**src/rtl/fp_pipe_arbiter.sv**
```systemverilog
// Round-robin arbiter in front of a shared, fixed-latency pipelined FP unit.
// Grants one requester per cycle, registers its operands into the FP unit,
// and tracks each operation's owner in a tag pipeline so the result can be
// steered back as a one-hot strobe. A hold input freezes the whole path.
module fp_pipe_arbiter #(
  parameter int unsigned NUM_REQ = 4,
  parameter int unsigned LATENCY = 5,
  parameter int unsigned IDX_W   = 2
) (
  input  logic                    clk,
  input  logic                    reset,
  input  logic                    hold,
  input  logic [NUM_REQ-1:0]      req_valid,
  input  logic [32*NUM_REQ-1:0]   req_dataa,
  input  logic [32*NUM_REQ-1:0]   req_datab,
  output logic [NUM_REQ-1:0]      req_ready,
  output logic [31:0]             fu_dataa,
  output logic [31:0]             fu_datab,
  output logic                    fu_clk_en,
  input  logic [31:0]             fu_result,
  output logic [NUM_REQ-1:0]      rsp_valid,
  output logic [31:0]             rsp_data,
  output logic [4:0]              in_flight
);

  // One tag slot per enabled edge between acceptance and result capture:
  // the operand register plus LATENCY FP unit stages.
  localparam int unsigned Depth = LATENCY + 1;

  logic [IDX_W-1:0] last_grant_q;
  logic [IDX_W-1:0] grant_idx;
  logic             grant_found;
  logic             accept;
  logic             retire;
  logic [Depth-1:0] tag_valid_q;
  logic [IDX_W-1:0] tag_idx_q [Depth];
  logic [31:0]      cand;
  logic [IDX_W-1:0] cand_idx;

  // Round-robin search starting just after the most recent grant.
  always_comb begin
    grant_idx   = '0;
    grant_found = 1'b0;
    cand        = '0;
    cand_idx    = '0;
    for (int unsigned i = 1; i <= NUM_REQ; i++) begin
      cand     = (32'(last_grant_q) + i) % NUM_REQ;
      cand_idx = IDX_W'(cand);
      if (!grant_found && req_valid[cand_idx]) begin
        grant_found = 1'b1;
        grant_idx   = cand_idx;
      end
    end
  end

  // Grant is suppressed while frozen or in reset; retire only on a moving pipe.
  always_comb begin
    accept    = grant_found & ~hold & ~reset;
    req_ready = accept ? (NUM_REQ'(1) << grant_idx) : '0;
    fu_clk_en = ~hold;
    retire    = tag_valid_q[Depth-1] & ~hold;
  end

  // Arbitration pointer and operand registers feeding the FP unit.
  always_ff @(posedge clk) begin
    if (reset) begin
      last_grant_q <= IDX_W'(NUM_REQ - 1);
      fu_dataa     <= '0;
      fu_datab     <= '0;
    end else if (accept) begin
      last_grant_q <= grant_idx;
      fu_dataa     <= req_dataa[grant_idx*32 +: 32];
      fu_datab     <= req_datab[grant_idx*32 +: 32];
    end
  end

  // Tag pipeline mirrors the FP unit; it advances only when the unit is enabled.
  always_ff @(posedge clk) begin
    if (reset) begin
      tag_valid_q <= '0;
    end else if (!hold) begin
      tag_valid_q  <= {tag_valid_q[Depth-2:0], accept};
      tag_idx_q[0] <= grant_idx;
      for (int unsigned k = 1; k < Depth; k++) begin
        tag_idx_q[k] <= tag_idx_q[k-1];
      end
    end
  end

  // Capture the retiring result and strobe its owner for one cycle.
  always_ff @(posedge clk) begin
    if (reset) begin
      rsp_valid <= '0;
      rsp_data  <= '0;
    end else begin
      rsp_valid <= retire ? (NUM_REQ'(1) << tag_idx_q[Depth-1]) : '0;
      if (retire) begin
        rsp_data <= fu_result;
      end
    end
  end

  // Outstanding-operation counter; accept and retire together cancel out.
  always_ff @(posedge clk) begin
    if (reset) begin
      in_flight <= '0;
    end else begin
      unique case ({accept, retire})
        2'b10:   in_flight <= in_flight + 5'd1;
        2'b01:   in_flight <= in_flight - 5'd1;
        default: in_flight <= in_flight;
      endcase
    end
  end

endmodule

```
**config.mk**
```make
export PLATFORM = ihp-sg13g2
export DESIGN_NAME = fp_pipe_arbiter
export DESIGN_NICKNAME = d
export VERILOG_FILES = /design/src/rtl/fp_pipe_arbiter.sv
export SDC_FILE = /design/constraint.sdc
export NUM_CORES = 1
export LEC_CHECK = 0
export BUFFER_PORTS_ARGS = -buffer_cell sg13g2_buf_2
export CAP_MARGIN = 20
export CELL_PAD_IN_SITES_DETAIL_PLACEMENT = 0
export CELL_PAD_IN_SITES_GLOBAL_PLACEMENT = 1
export CORE_MARGIN = 30
export CORE_UTILIZATION = 37
export CTS_CLUSTER_DIAMETER = 100
export DETAILED_ROUTE_END_ITERATION = 10
export PLACE_DENSITY = 0.81
export SYNTH_ARGS = -nofsm -noshare
export SYNTH_HDL_FRONTEND = slang
export SYNTH_SLANG_ARGS = --single-unit
```
**constraint.sdc**
```tcl
create_clock -name clk -period 1.64 [get_ports clk]
set_input_delay 0.164 -clock clk [delete_from_list [all_inputs] [get_ports clk]]
set_output_delay 0.164 -clock clk [all_outputs]
set_load 0.02 [all_outputs]
```
==> flow_summary.ini, run 1 <==
[drt]
drc_errors = 0
wire_per_inst_um = 34.79
dr_wl_metal3_mm = 21.77
drt-initial-drc-count = 287
dr_total_vias = 6392
ant_nets = 0
metal2_length_mm = 20.49
routed_wl_mm = 42.72
routed_via_density = 5.205
drt_pre_antenna_iters = 4
wl_metal4_um = 410

[cts]
cts.sinks = 125
clockBufferDepth = 3
cts_buffers = 49
cts.clk_slew.worst_paths_ps = 20
cts_tree = done
cts-root-buf = buf_8
htree_levels = 5
clock_latency_ps = 370

[critical_path]
ff2ff_path_depth = 8
critPathRequiredTime_ps = 1880
startpoint = last_grant_q[0]
r2r_end = fu_datab[29]
crit_path_end = fu_datab[29]
startpoint_type = flop
rr_startpoint = last_grant_q[0]
worstPathArrival_ps = 1820
crit_fanout = 5
rrSetupSlack_ps = 70
path_class = flop to flop
cp-end-kind = flop

[timing]
fin_crit_ps = 1574
drv_fanout = 1
hold_viol = 0
worst_pin_slew_ps = 230.7
skew_ps = 7.877
max_freq_ghz = 0.6352
slew_violations = 0
rsz0062_at_grt = yes
min_period_over_period_pct = 96.00
fin_ws_ps = 65.63
slew_headroom_pct = 90.80
setup_violations = 0

[floorplanning]
die_x_um = 244.6
die-area_mm2 = 0.05983
core_mm2 = 0.03344
initial_core_util_pct = 37.70
num_tap_cells = 0
io_pins = 405
fp.dieH_um = 244.6
fp-row-count = 48

[yosys]
avgSynthCellArea_um2 = 21.93
synth_cell_types = 31
synth_top_area_share_pct = 48.57
syn_inst = 575
netlist_area_mm2 = 0.01261
ys_dominant_reg_cell = dfrbpq_1
ys_top_cells_by_area = dfrbpq_1, mux4_1, mux2_1
ys_seq_elements = 125
yosysSeqAreaShare_pct = 48.57
synth_top_area_cell = dfrbpq_1
yosys_warnings = 1

[power]
p_leak_nw = 1016
ir_drop_uv = 7928
sw_frac_of_total_pct = 18.88
switching_power_w = 0.001998
p_per_area_mw_per_mm2 = 532.0
internal_power_w = 0.008584
power_frac_clock_pct = 38.3
finalPower_w = 0.01058
p_comb_share_pct = 17.8
p_seq_share_pct = 43.9

[placed_design]
place.gp.congestion = 0.6643
io_buffers = 404
place_inst = 1132
hpwl_mm = 35.53
place_worst_setup_slack_ps = -29.82

[cells_and_area]
fin_cells = 1228
diodes = 0
area_growth_pct = 57.76
final_cell_mix = buf_2, tiehi, dfrbpq_1
final_common_cell = buf_2
fin_nets = 1522
drive_gt1_share_pct = 39.90

[grt]
grt_max_degree = 17
grt_antenna_before_repair = 0
grtUsageTotal_pct = 9.222
grt_pass1_vias = 7198
grt_pass1_wl_mm = 58.35
grt-ovfl-total = 0

[run_status]
status = complete, but fails checks
violations = fanout limit

[worst_hold_path]
hp-class = input pin to flop
worstHoldStart = hold

[run]
cap_violations = 0
-- power groups by stage --
stage | Combinational (W) | Sequential (W) | Clock (W)
after detailed placement | 0.00178 | 0.00469 | 0
after global placement | 0.00175 | 0.00468 | 0
after global routing | 0.00200 | 0.00468 | 0.00426
after floorplan | 0.000986 | 0.00476 | 0
final | 0.00188 | 0.00465 | 0.00405
after CTS | 0.00184 | 0.00466 | 0.00411
-- worst min-delay path by stage --
stage | endpoint | slack [ps] | cells past startpoint
after floorplan | rsp_valid[2] | 240 | 1
after global placement | rsp_valid[2] | 250 | 1
after detailed placement | rsp_valid[2] | 260 | 1
after CTS | in_flight[0] | 90 | 4
after global routing | in_flight[3] | 100 | 3
final | in_flight[0] | 110 | 4
-- cell usage after synthesis, types with 3 or more instances --
cell,number
a21oi_1,43
buf_1,28
buf_2,19
dfrbpq_1,125
inv_1,6
mux2_1,76
mux4_1,64
nand2_1,81
nand2b_1,5
nand3_1,5
nor2_1,14
nor2b_1,68
nor3_1,8
o21ai_1,9
or2_1,3
-- layout make-up --
type,instances,area [µm²]
tie cells,125,907.2
flip-flops and latches,125,6125
repair buffers,527,5265
inverters,6,32.66
clock buffers,49,1504
fillers,1715,13550
multi-input cells,393,6040
clock inverters,3,16.33
-- stage by stage --
stage | utilization [%] | TNS (ps) | cell area [µm²] | hold slack (ps)
final | 59.48 | 0 | 19890 | 110.6
after global routing | 59.48 | -66.96 | 19890 | 104.7
after CTS | 59.04 | 0 | 19750 | 91.84
after detailed placement | 52.66 | -84.75 | 17610 | 258.0
after global placement | 52.64 | 0 | 17600 | 254.4
after floorplan | - | 0 | 13510 | 244.2
-- metal layers --
metal	part of all wire, %	global-route usage [%]
Metal2	48	20.11
Metal3	51	16.97
Metal4	0.96	0.05891
Metal5	0.11	0
-- kinds of logic (layout without fill, tap and decap cells) --
logic type / Yosys count / after routing / synth area share [%]
and+or+nand+nor: 196 / 196 / 13.17
muxes: 140 / 140 / 30.28
DFF: 125 / 125 / 48.57
buffers and inverters: 56 / 585 / 3.655
AOI/OAI and AO/OA: 55 / 55 / 4.043
xor gates and xnor gates: 2 / 2 / 0.2302
other: 1 / 125 / 0.05756
-- timing repair --
action                                 4_1_cts  5_1_grt
resized for setup                            9        8
endpoints found under the hold margin       34        0
setup buffers                                5        7
pin swaps                                    0        4
setup endpoints to repair                    2        5
hold buffers                                33        0
-- critical path: stages (launching register included) --
cell and delay [ps]:
dfrbpq_2 190, nand2b_1 110, a21o_1 130, nand3_1 90
buf_8 100, buf_1 180, buf_1 240, mux4_1 300
mux2_1 120
-- state kept, by name, summed over array words and instances (netlist names) --
register,cells
in_flight,5
tag_valid_q,6
fu_datab,32
rsp_valid,4
last_grant_q,2
rsp_data,32
tag_idx_q,12
fu_dataa,32
Note: power is estimated with default switching activity, not from simulation.
==> inputs of run 2 (changes only) <==
--- a/config.mk
+++ b/config.mk
@@ -5,7 +5,7 @@
 export SDC_FILE = /design/constraint.sdc
 export NUM_CORES = 1
 export LEC_CHECK = 0
-export BUFFER_PORTS_ARGS = -buffer_cell sg13g2_buf_2
+export BUFFER_PORTS_ARGS = -buffer_cell sg13g2_buf_1
 export CAP_MARGIN = 20
 export CELL_PAD_IN_SITES_DETAIL_PLACEMENT = 0
 export CELL_PAD_IN_SITES_GLOBAL_PLACEMENT = 1
==> constraint.sdc (replaced) <==
create_clock -name clk -period 1.7 [get_ports clk]
set_input_delay 0.17 -clock clk [delete_from_list [all_inputs] [get_ports clk]]
set_output_delay 0.17 -clock clk [all_outputs]
set_load 0.02 [all_outputs]
==> run 2 against run 1 <==
  * The run still ends with fanout limit unresolved
  * Sequential power shrank 4%
  * Combinational power shrank 13%
  * Total power shrank 5.4%
  * Critical path type is now flop to primary output
==> flow_summary.ini, run 2 (same netlist as run 1, synthesis figures left out) <==
[cts]
htree_levels = 5
cts-root-buf = buf_8
clock_latency_ps = 380
clockBufferDepth = 3
cts_buffers = 49
cts_tree = done
cts.clk_slew.worst_paths_ps = 20
cts.sinks = 125

[power]
p_per_area_mw_per_mm2 = 529.9
switching_power_w = 0.001886
ir_drop_uv = 11470
sw_frac_of_total_pct = 18.84
power_frac_clock_pct = 39.0
p_comb_share_pct = 16.3
p_leak_nw = 1039
p_seq_share_pct = 44.8
internal_power_w = 0.008124

[critical_path]
path_cells = nand2b_1, a21o_1, nand3_1, buf_8, buf_4, nor3_1, buf_2
crit_fanout = 8
worstPathArrival_ps = 1350
critPathRequiredTime_ps = 1530
crit_path_end = req_ready[2]
rr_startpoint = last_grant_q[0]
startpoint = last_grant_q[0]
cpMaxStageDelayCell = dfrbpq_2
startpoint_type = flop
rrSetupSlack_ps = 180
r2r_end = fu_dataa[13]
path_class = flop to primary output
ff2ff_path_depth = 9
crit_path_max_incr_delay_ps = 200
cp-end-kind = primary output

[placed_design]
hpwl_mm = 34.50
place.gp.congestion = 0.6620
place_inst = 1134
io_buffers = 404

[floorplanning]
fp.dieH_um = 244.6
io_pins = 405
core_mm2 = 0.03344
die_x_um = 244.6
num_tap_cells = 0
fp-row-count = 48
initial_core_util_pct = 37.70
die-area_mm2 = 0.05983

[drt]
wire_per_inst_um = 33.31
routed_wl_mm = 40.67
routed_via_density = 5.187
drt-initial-drc-count = 328
dr_total_vias = 6333
ant_nets = 0
drc_errors = 0
drt_pre_antenna_iters = 4

[grt]
grt_antenna_before_repair = 0
grtUsageTotal_pct = 8.938
grt-ovfl-total = 0
grt_pass1_vias = 7146
grt_pass1_wl_mm = 57.18
grt_max_degree = 17

[timing]
max_freq_ghz = 0.6567
min_period_over_period_pct = 89.58
slew_headroom_pct = 89.60
drv_fanout = 1
rsz0062_at_grt = no
fin_crit_ps = 1523
tns_ps = 0
worst_pin_slew_ps = 260.9
skew_ps = 20.63
setup_violations = 0
slew_violations = 0
hold_viol = 0

[cells_and_area]
reg_top3 = fu_dataa (32), fu_datab (32), rsp_data (32)
final_common_cell = buf_1
final_cell_mix = buf_1, tiehi, dfrbpq_1
drive_gt1_share_pct = 7.453
fin_cells = 1221
fin_nets = 1515
fill_cells = 1773
diodes = 0
area_growth_pct = 49.83

[run]
cap_violations = 0

[run_status]
status = complete, but fails checks
violations = fanout limit

[worst_hold_path]
worstHoldStart = hold
hold_depth = 3
hp-class = input pin to flop
==> run 2: worst max-delay path: cells and delay by family, from the launching register on <==
family          cells  cell delay, ps
compound gates      1             110
buf+inv             3             360
flops               1             200
simple gates        3             320
==> run 2: what timing repair did <==
action | in CTS | in global routing
hold buffers | 32 | 1
endpoints found under the hold margin | 32 | 1
setup buffers | 0 | 2
gates resized for setup | 2 | 9
setup endpoints to repair | 9 | 12
==> run 2: worst min path at each step <==
| stage | to | slack, ps |
|---|---|---|
| 6_report | in_flight[2] | 70 |
| 5_1_grt | in_flight[2] | 30 |
| 4_1_cts | in_flight[2] | 40 |
| 3_5_place_dp | rsp_valid[2] | 260 |
| 3_3_place_gp | rsp_valid[2] | 260 |
| 2_1_floorplan | rsp_valid[2] | 240 |
==> run 2: layer usage <==
layer | up-vias | track usage [%] | wire length, µm
Metal1 | 3410 | - | -
Metal2 | 2856 | 20.07 | 19940
Metal3 | 67 | 16.01 | 20350
Metal4 | 0 | 0.03682 | 380
Metal5 | - | 0 | 0
==> run 2: stage by stage <==
stage | util [%] | setup slack [ps] | hold slack, ps | total power (W) | cell area [µm²]
6_report | 56.49 | 177.2 | 72.69 | 0.01001 | 18890
5_1_grt | 56.49 | 11.83 | 31.80 | 0.01037 | 18890
4_1_cts | 56.32 | 4.859 | 35.91 | 0.01007 | 18830
3_5_place_dp | 50.20 | -145.1 | 260.9 | 0.006096 | 16790
3_3_place_gp | 50.18 | 143.0 | 262.4 | 0.006065 | 16780
2_1_floorplan | - | 380.7 | 244.2 | 0.005547 | 13510
==> run 2: cell type report <==
| cell class | instances | area (µm²) | area share, % |
|---|---|---|---|
| timing repair buffer | 520 | 4286 | 22.69 |
| clock inverter | 3 | 16.33 | 0.08644 |
| clock buffer | 49 | 1504 | 7.962 |
| sequential | 125 | 6125 | 32.42 |
| tie | 125 | 907.2 | 4.802 |
| multi-input combinational | 393 | 6020 | 31.87 |
| inverter | 6 | 32.66 | 0.1729 |
==> run 2: power by group through the flow <==
stage	clock network (W)	registers [W]	logic, W
after detailed placement	0	0.00452	0.00158
after global placement	0	0.00450	0.00156
after global routing	0.00411	0.00451	0.00175
after floorplan	0	0.00460	0.000951
after CTS	0.00396	0.00449	0.00163
final	0.00390	0.00448	0.00163
==> inputs of run 3 (changes only) <==
--- a/config.mk
+++ b/config.mk
@@ -9,6 +9,7 @@
 export CAP_MARGIN = 20
 export CELL_PAD_IN_SITES_DETAIL_PLACEMENT = 0
 export CELL_PAD_IN_SITES_GLOBAL_PLACEMENT = 1
+export CORE_ASPECT_RATIO = 2
 export CORE_MARGIN = 30
 export CORE_UTILIZATION = 37
 export CTS_CLUSTER_DIAMETER = 100
==> run 3 against run 2 <==
  * The run still ends with fanout limit unresolved
  * First-iteration DRC count down 21%
  * Clock power about the same
  * Fmax down 4.1%
  * Routed wire length down 1.2%
  * Worst setup slack worse by 64 ps
  * Critical path type unchanged
  * Critical endpoint is now req_ready[0]
  * Largest power group unchanged
==> flow_summary.ini, run 3 (same netlist as run 1, synthesis figures left out) <==
[run_status]
status = complete, but fails checks
violations = fanout limit

[drt]
dr_total_vias = 6371
drc_errors = 0
wire_per_inst_um = 33.00
routed_via_density = 5.235
drt_pre_antenna_iters = 4
ant_nets = 0
routed_wl_mm = 40.16
drt-initial-drc-count = 258

[critical_path]
rr_startpoint = last_grant_q[0]
r2r_end = fu_datab[10]
path_class = flop to primary output
worstPathArrival_ps = 1420
ff2ff_path_depth = 9
crit_path_max_incr_delay_ps = 180
crit_top_cell = buf_8
path_cells = nand2b_1, or2_1, and3_2, buf_8, buf_8, nor3_1, buf_2
cpMaxStageDelayCell = dfrbpq_1
cp-end-kind = primary output
rrSetupSlack_ps = 210
startpoint_type = flop
crit_path_end = req_ready[0]
crit_fanout = 8
critPathRequiredTime_ps = 1530
startpoint = last_grant_q[0]

[placed_design]
io_buffers = 404
hpwl_mm = 34.29
place_inst = 1131
placed_cell_area_mm2 = 0.01683
place_worst_setup_slack_ps = 178.9
place.gp.congestion = 0.6691

[floorplanning]
die_x_um = 190.5
io_pins = 405
fp-row-count = 69
die-area_mm2 = 0.06117
num_tap_cells = 0
core_mm2 = 0.03393
fp.dieH_um = 321.1
initial_core_util_pct = 37.16

[timing]
tns_ps = 0
setup_violations = 0
worst_pin_slew_ps = 221.3
min_period_over_period_pct = 93.36
skew_ps = 6.255
slew_violations = 0
rsz0062_at_grt = no
fin_ws_ps = 112.8
drv_fanout = 1
hold_viol = 0
max_freq_ghz = 0.6300
fin_crit_ps = 1587
slew_headroom_pct = 91.17

[worst_hold_path]
hp-class = input pin to flop

[cts]
cts.sinks = 125
htree_levels = 5
clock_latency_ps = 370
clockBufferDepth = 3
cts_buffers = 49
cts-root-buf = buf_8
cts_tree = done
cts.clk_slew.worst_paths_ps = 20

[cells_and_area]
fin_nets = 1511
area_growth_pct = 50.05
diodes = 0
drive_gt1_share_pct = 7.642
final_cell_mix = buf_1, dfrbpq_1, tiehi
final_common_cell = buf_1
reg_top3 = fu_dataa (32), fu_datab (32), rsp_data (32)
fin_cells = 1217
post-route-util_pct = 55.76
design_area_mm2 = 0.01892

[grt]
grt_max_degree = 17
grt_antenna_before_repair = 0
grt_pass1_wl_mm = 55.73
grtUsageTotal_pct = 8.582
grt-ovfl-total = 0
grt_pass1_vias = 7164

[power]
p_leak_nw = 1070
ir_drop_uv = 6398
p_per_area_mw_per_mm2 = 530.3

[run]
cap_violations = 0
## run 3: changes by cell type in the layout (fill, tap and decap cells not counted), sizes merged
cell,previous run,this run
buf,536,533
dlygate4sd3,33,32
## run 3: routing by layer
| layer | vias to the layer above | track usage [%] | wire (µm) |
|---|---|---|---|
| Metal4 | 2 | 0.1602 | 530 |
| Metal1 | 3389 | - | - |
| Metal3 | 74 | 17.26 | 22960 |
| Metal2 | 2906 | 16.70 | 16670 |
| Metal5 | - | 0 | 1 |
## run 3: layout make-up
class,instances,area (µm²)
Clock buffer,49,1504
Inverter,6,32.66
Timing Repair Buffer,516,4307
Sequential cell,125,6124
Clock inverter,3,16.33
Tie cell,125,907.2
Multi-Input combinational cell,393,6027
Fill cell,1828,15010
## run 3: critical path, delay by kind of cell, from the launching register on
family / cells / cell delay [ps]
buffers and inverters: 3 / 350
AND/OR/NAND/NOR: 4 / 510
flip-flops: 1 / 180
## run 3: timing repair
action                                 4_1_cts  5_1_grt
endpoints found under the hold margin       31        1
setup buffers                                2        0
hold buffers                                31        1
setup endpoints to repair                    4        4
resized for setup                            1        8
## run 3: stage by stage
| step | hold WS [ps] | power (W) |
|---|---|---|
| floorplan | 244.2 | 0.005547 |
| global placement | 254.9 | 0.006075 |
| detailed placement | 255.2 | 0.006104 |
| CTS | 0.5492 | 0.01009 |
| global route | 60.01 | 0.01038 |
| finish | 78.43 | 0.01003 |
## run 3: power by group
group	total, W	switching, W	internal, W
logic	0.00164	0.000669	0.000968
clock network	0.00391	0.00112	0.00279
registers	0.00449	0.000108	0.00438
## run 3: worst min path at each step
stage	to	depth (start not counted)	start
floorplan	rsp_valid[2]	1	tag_idx_q[5][0]
global placement	rsp_valid[2]	1	tag_idx_q[5][0]
detailed placement	rsp_valid[0]	1	tag_idx_q[5][0]
CTS	rsp_data[11]	3	fu_result[11]
global route	rsp_data[5]	2	reset
finish	rsp_data[1]	2	reset
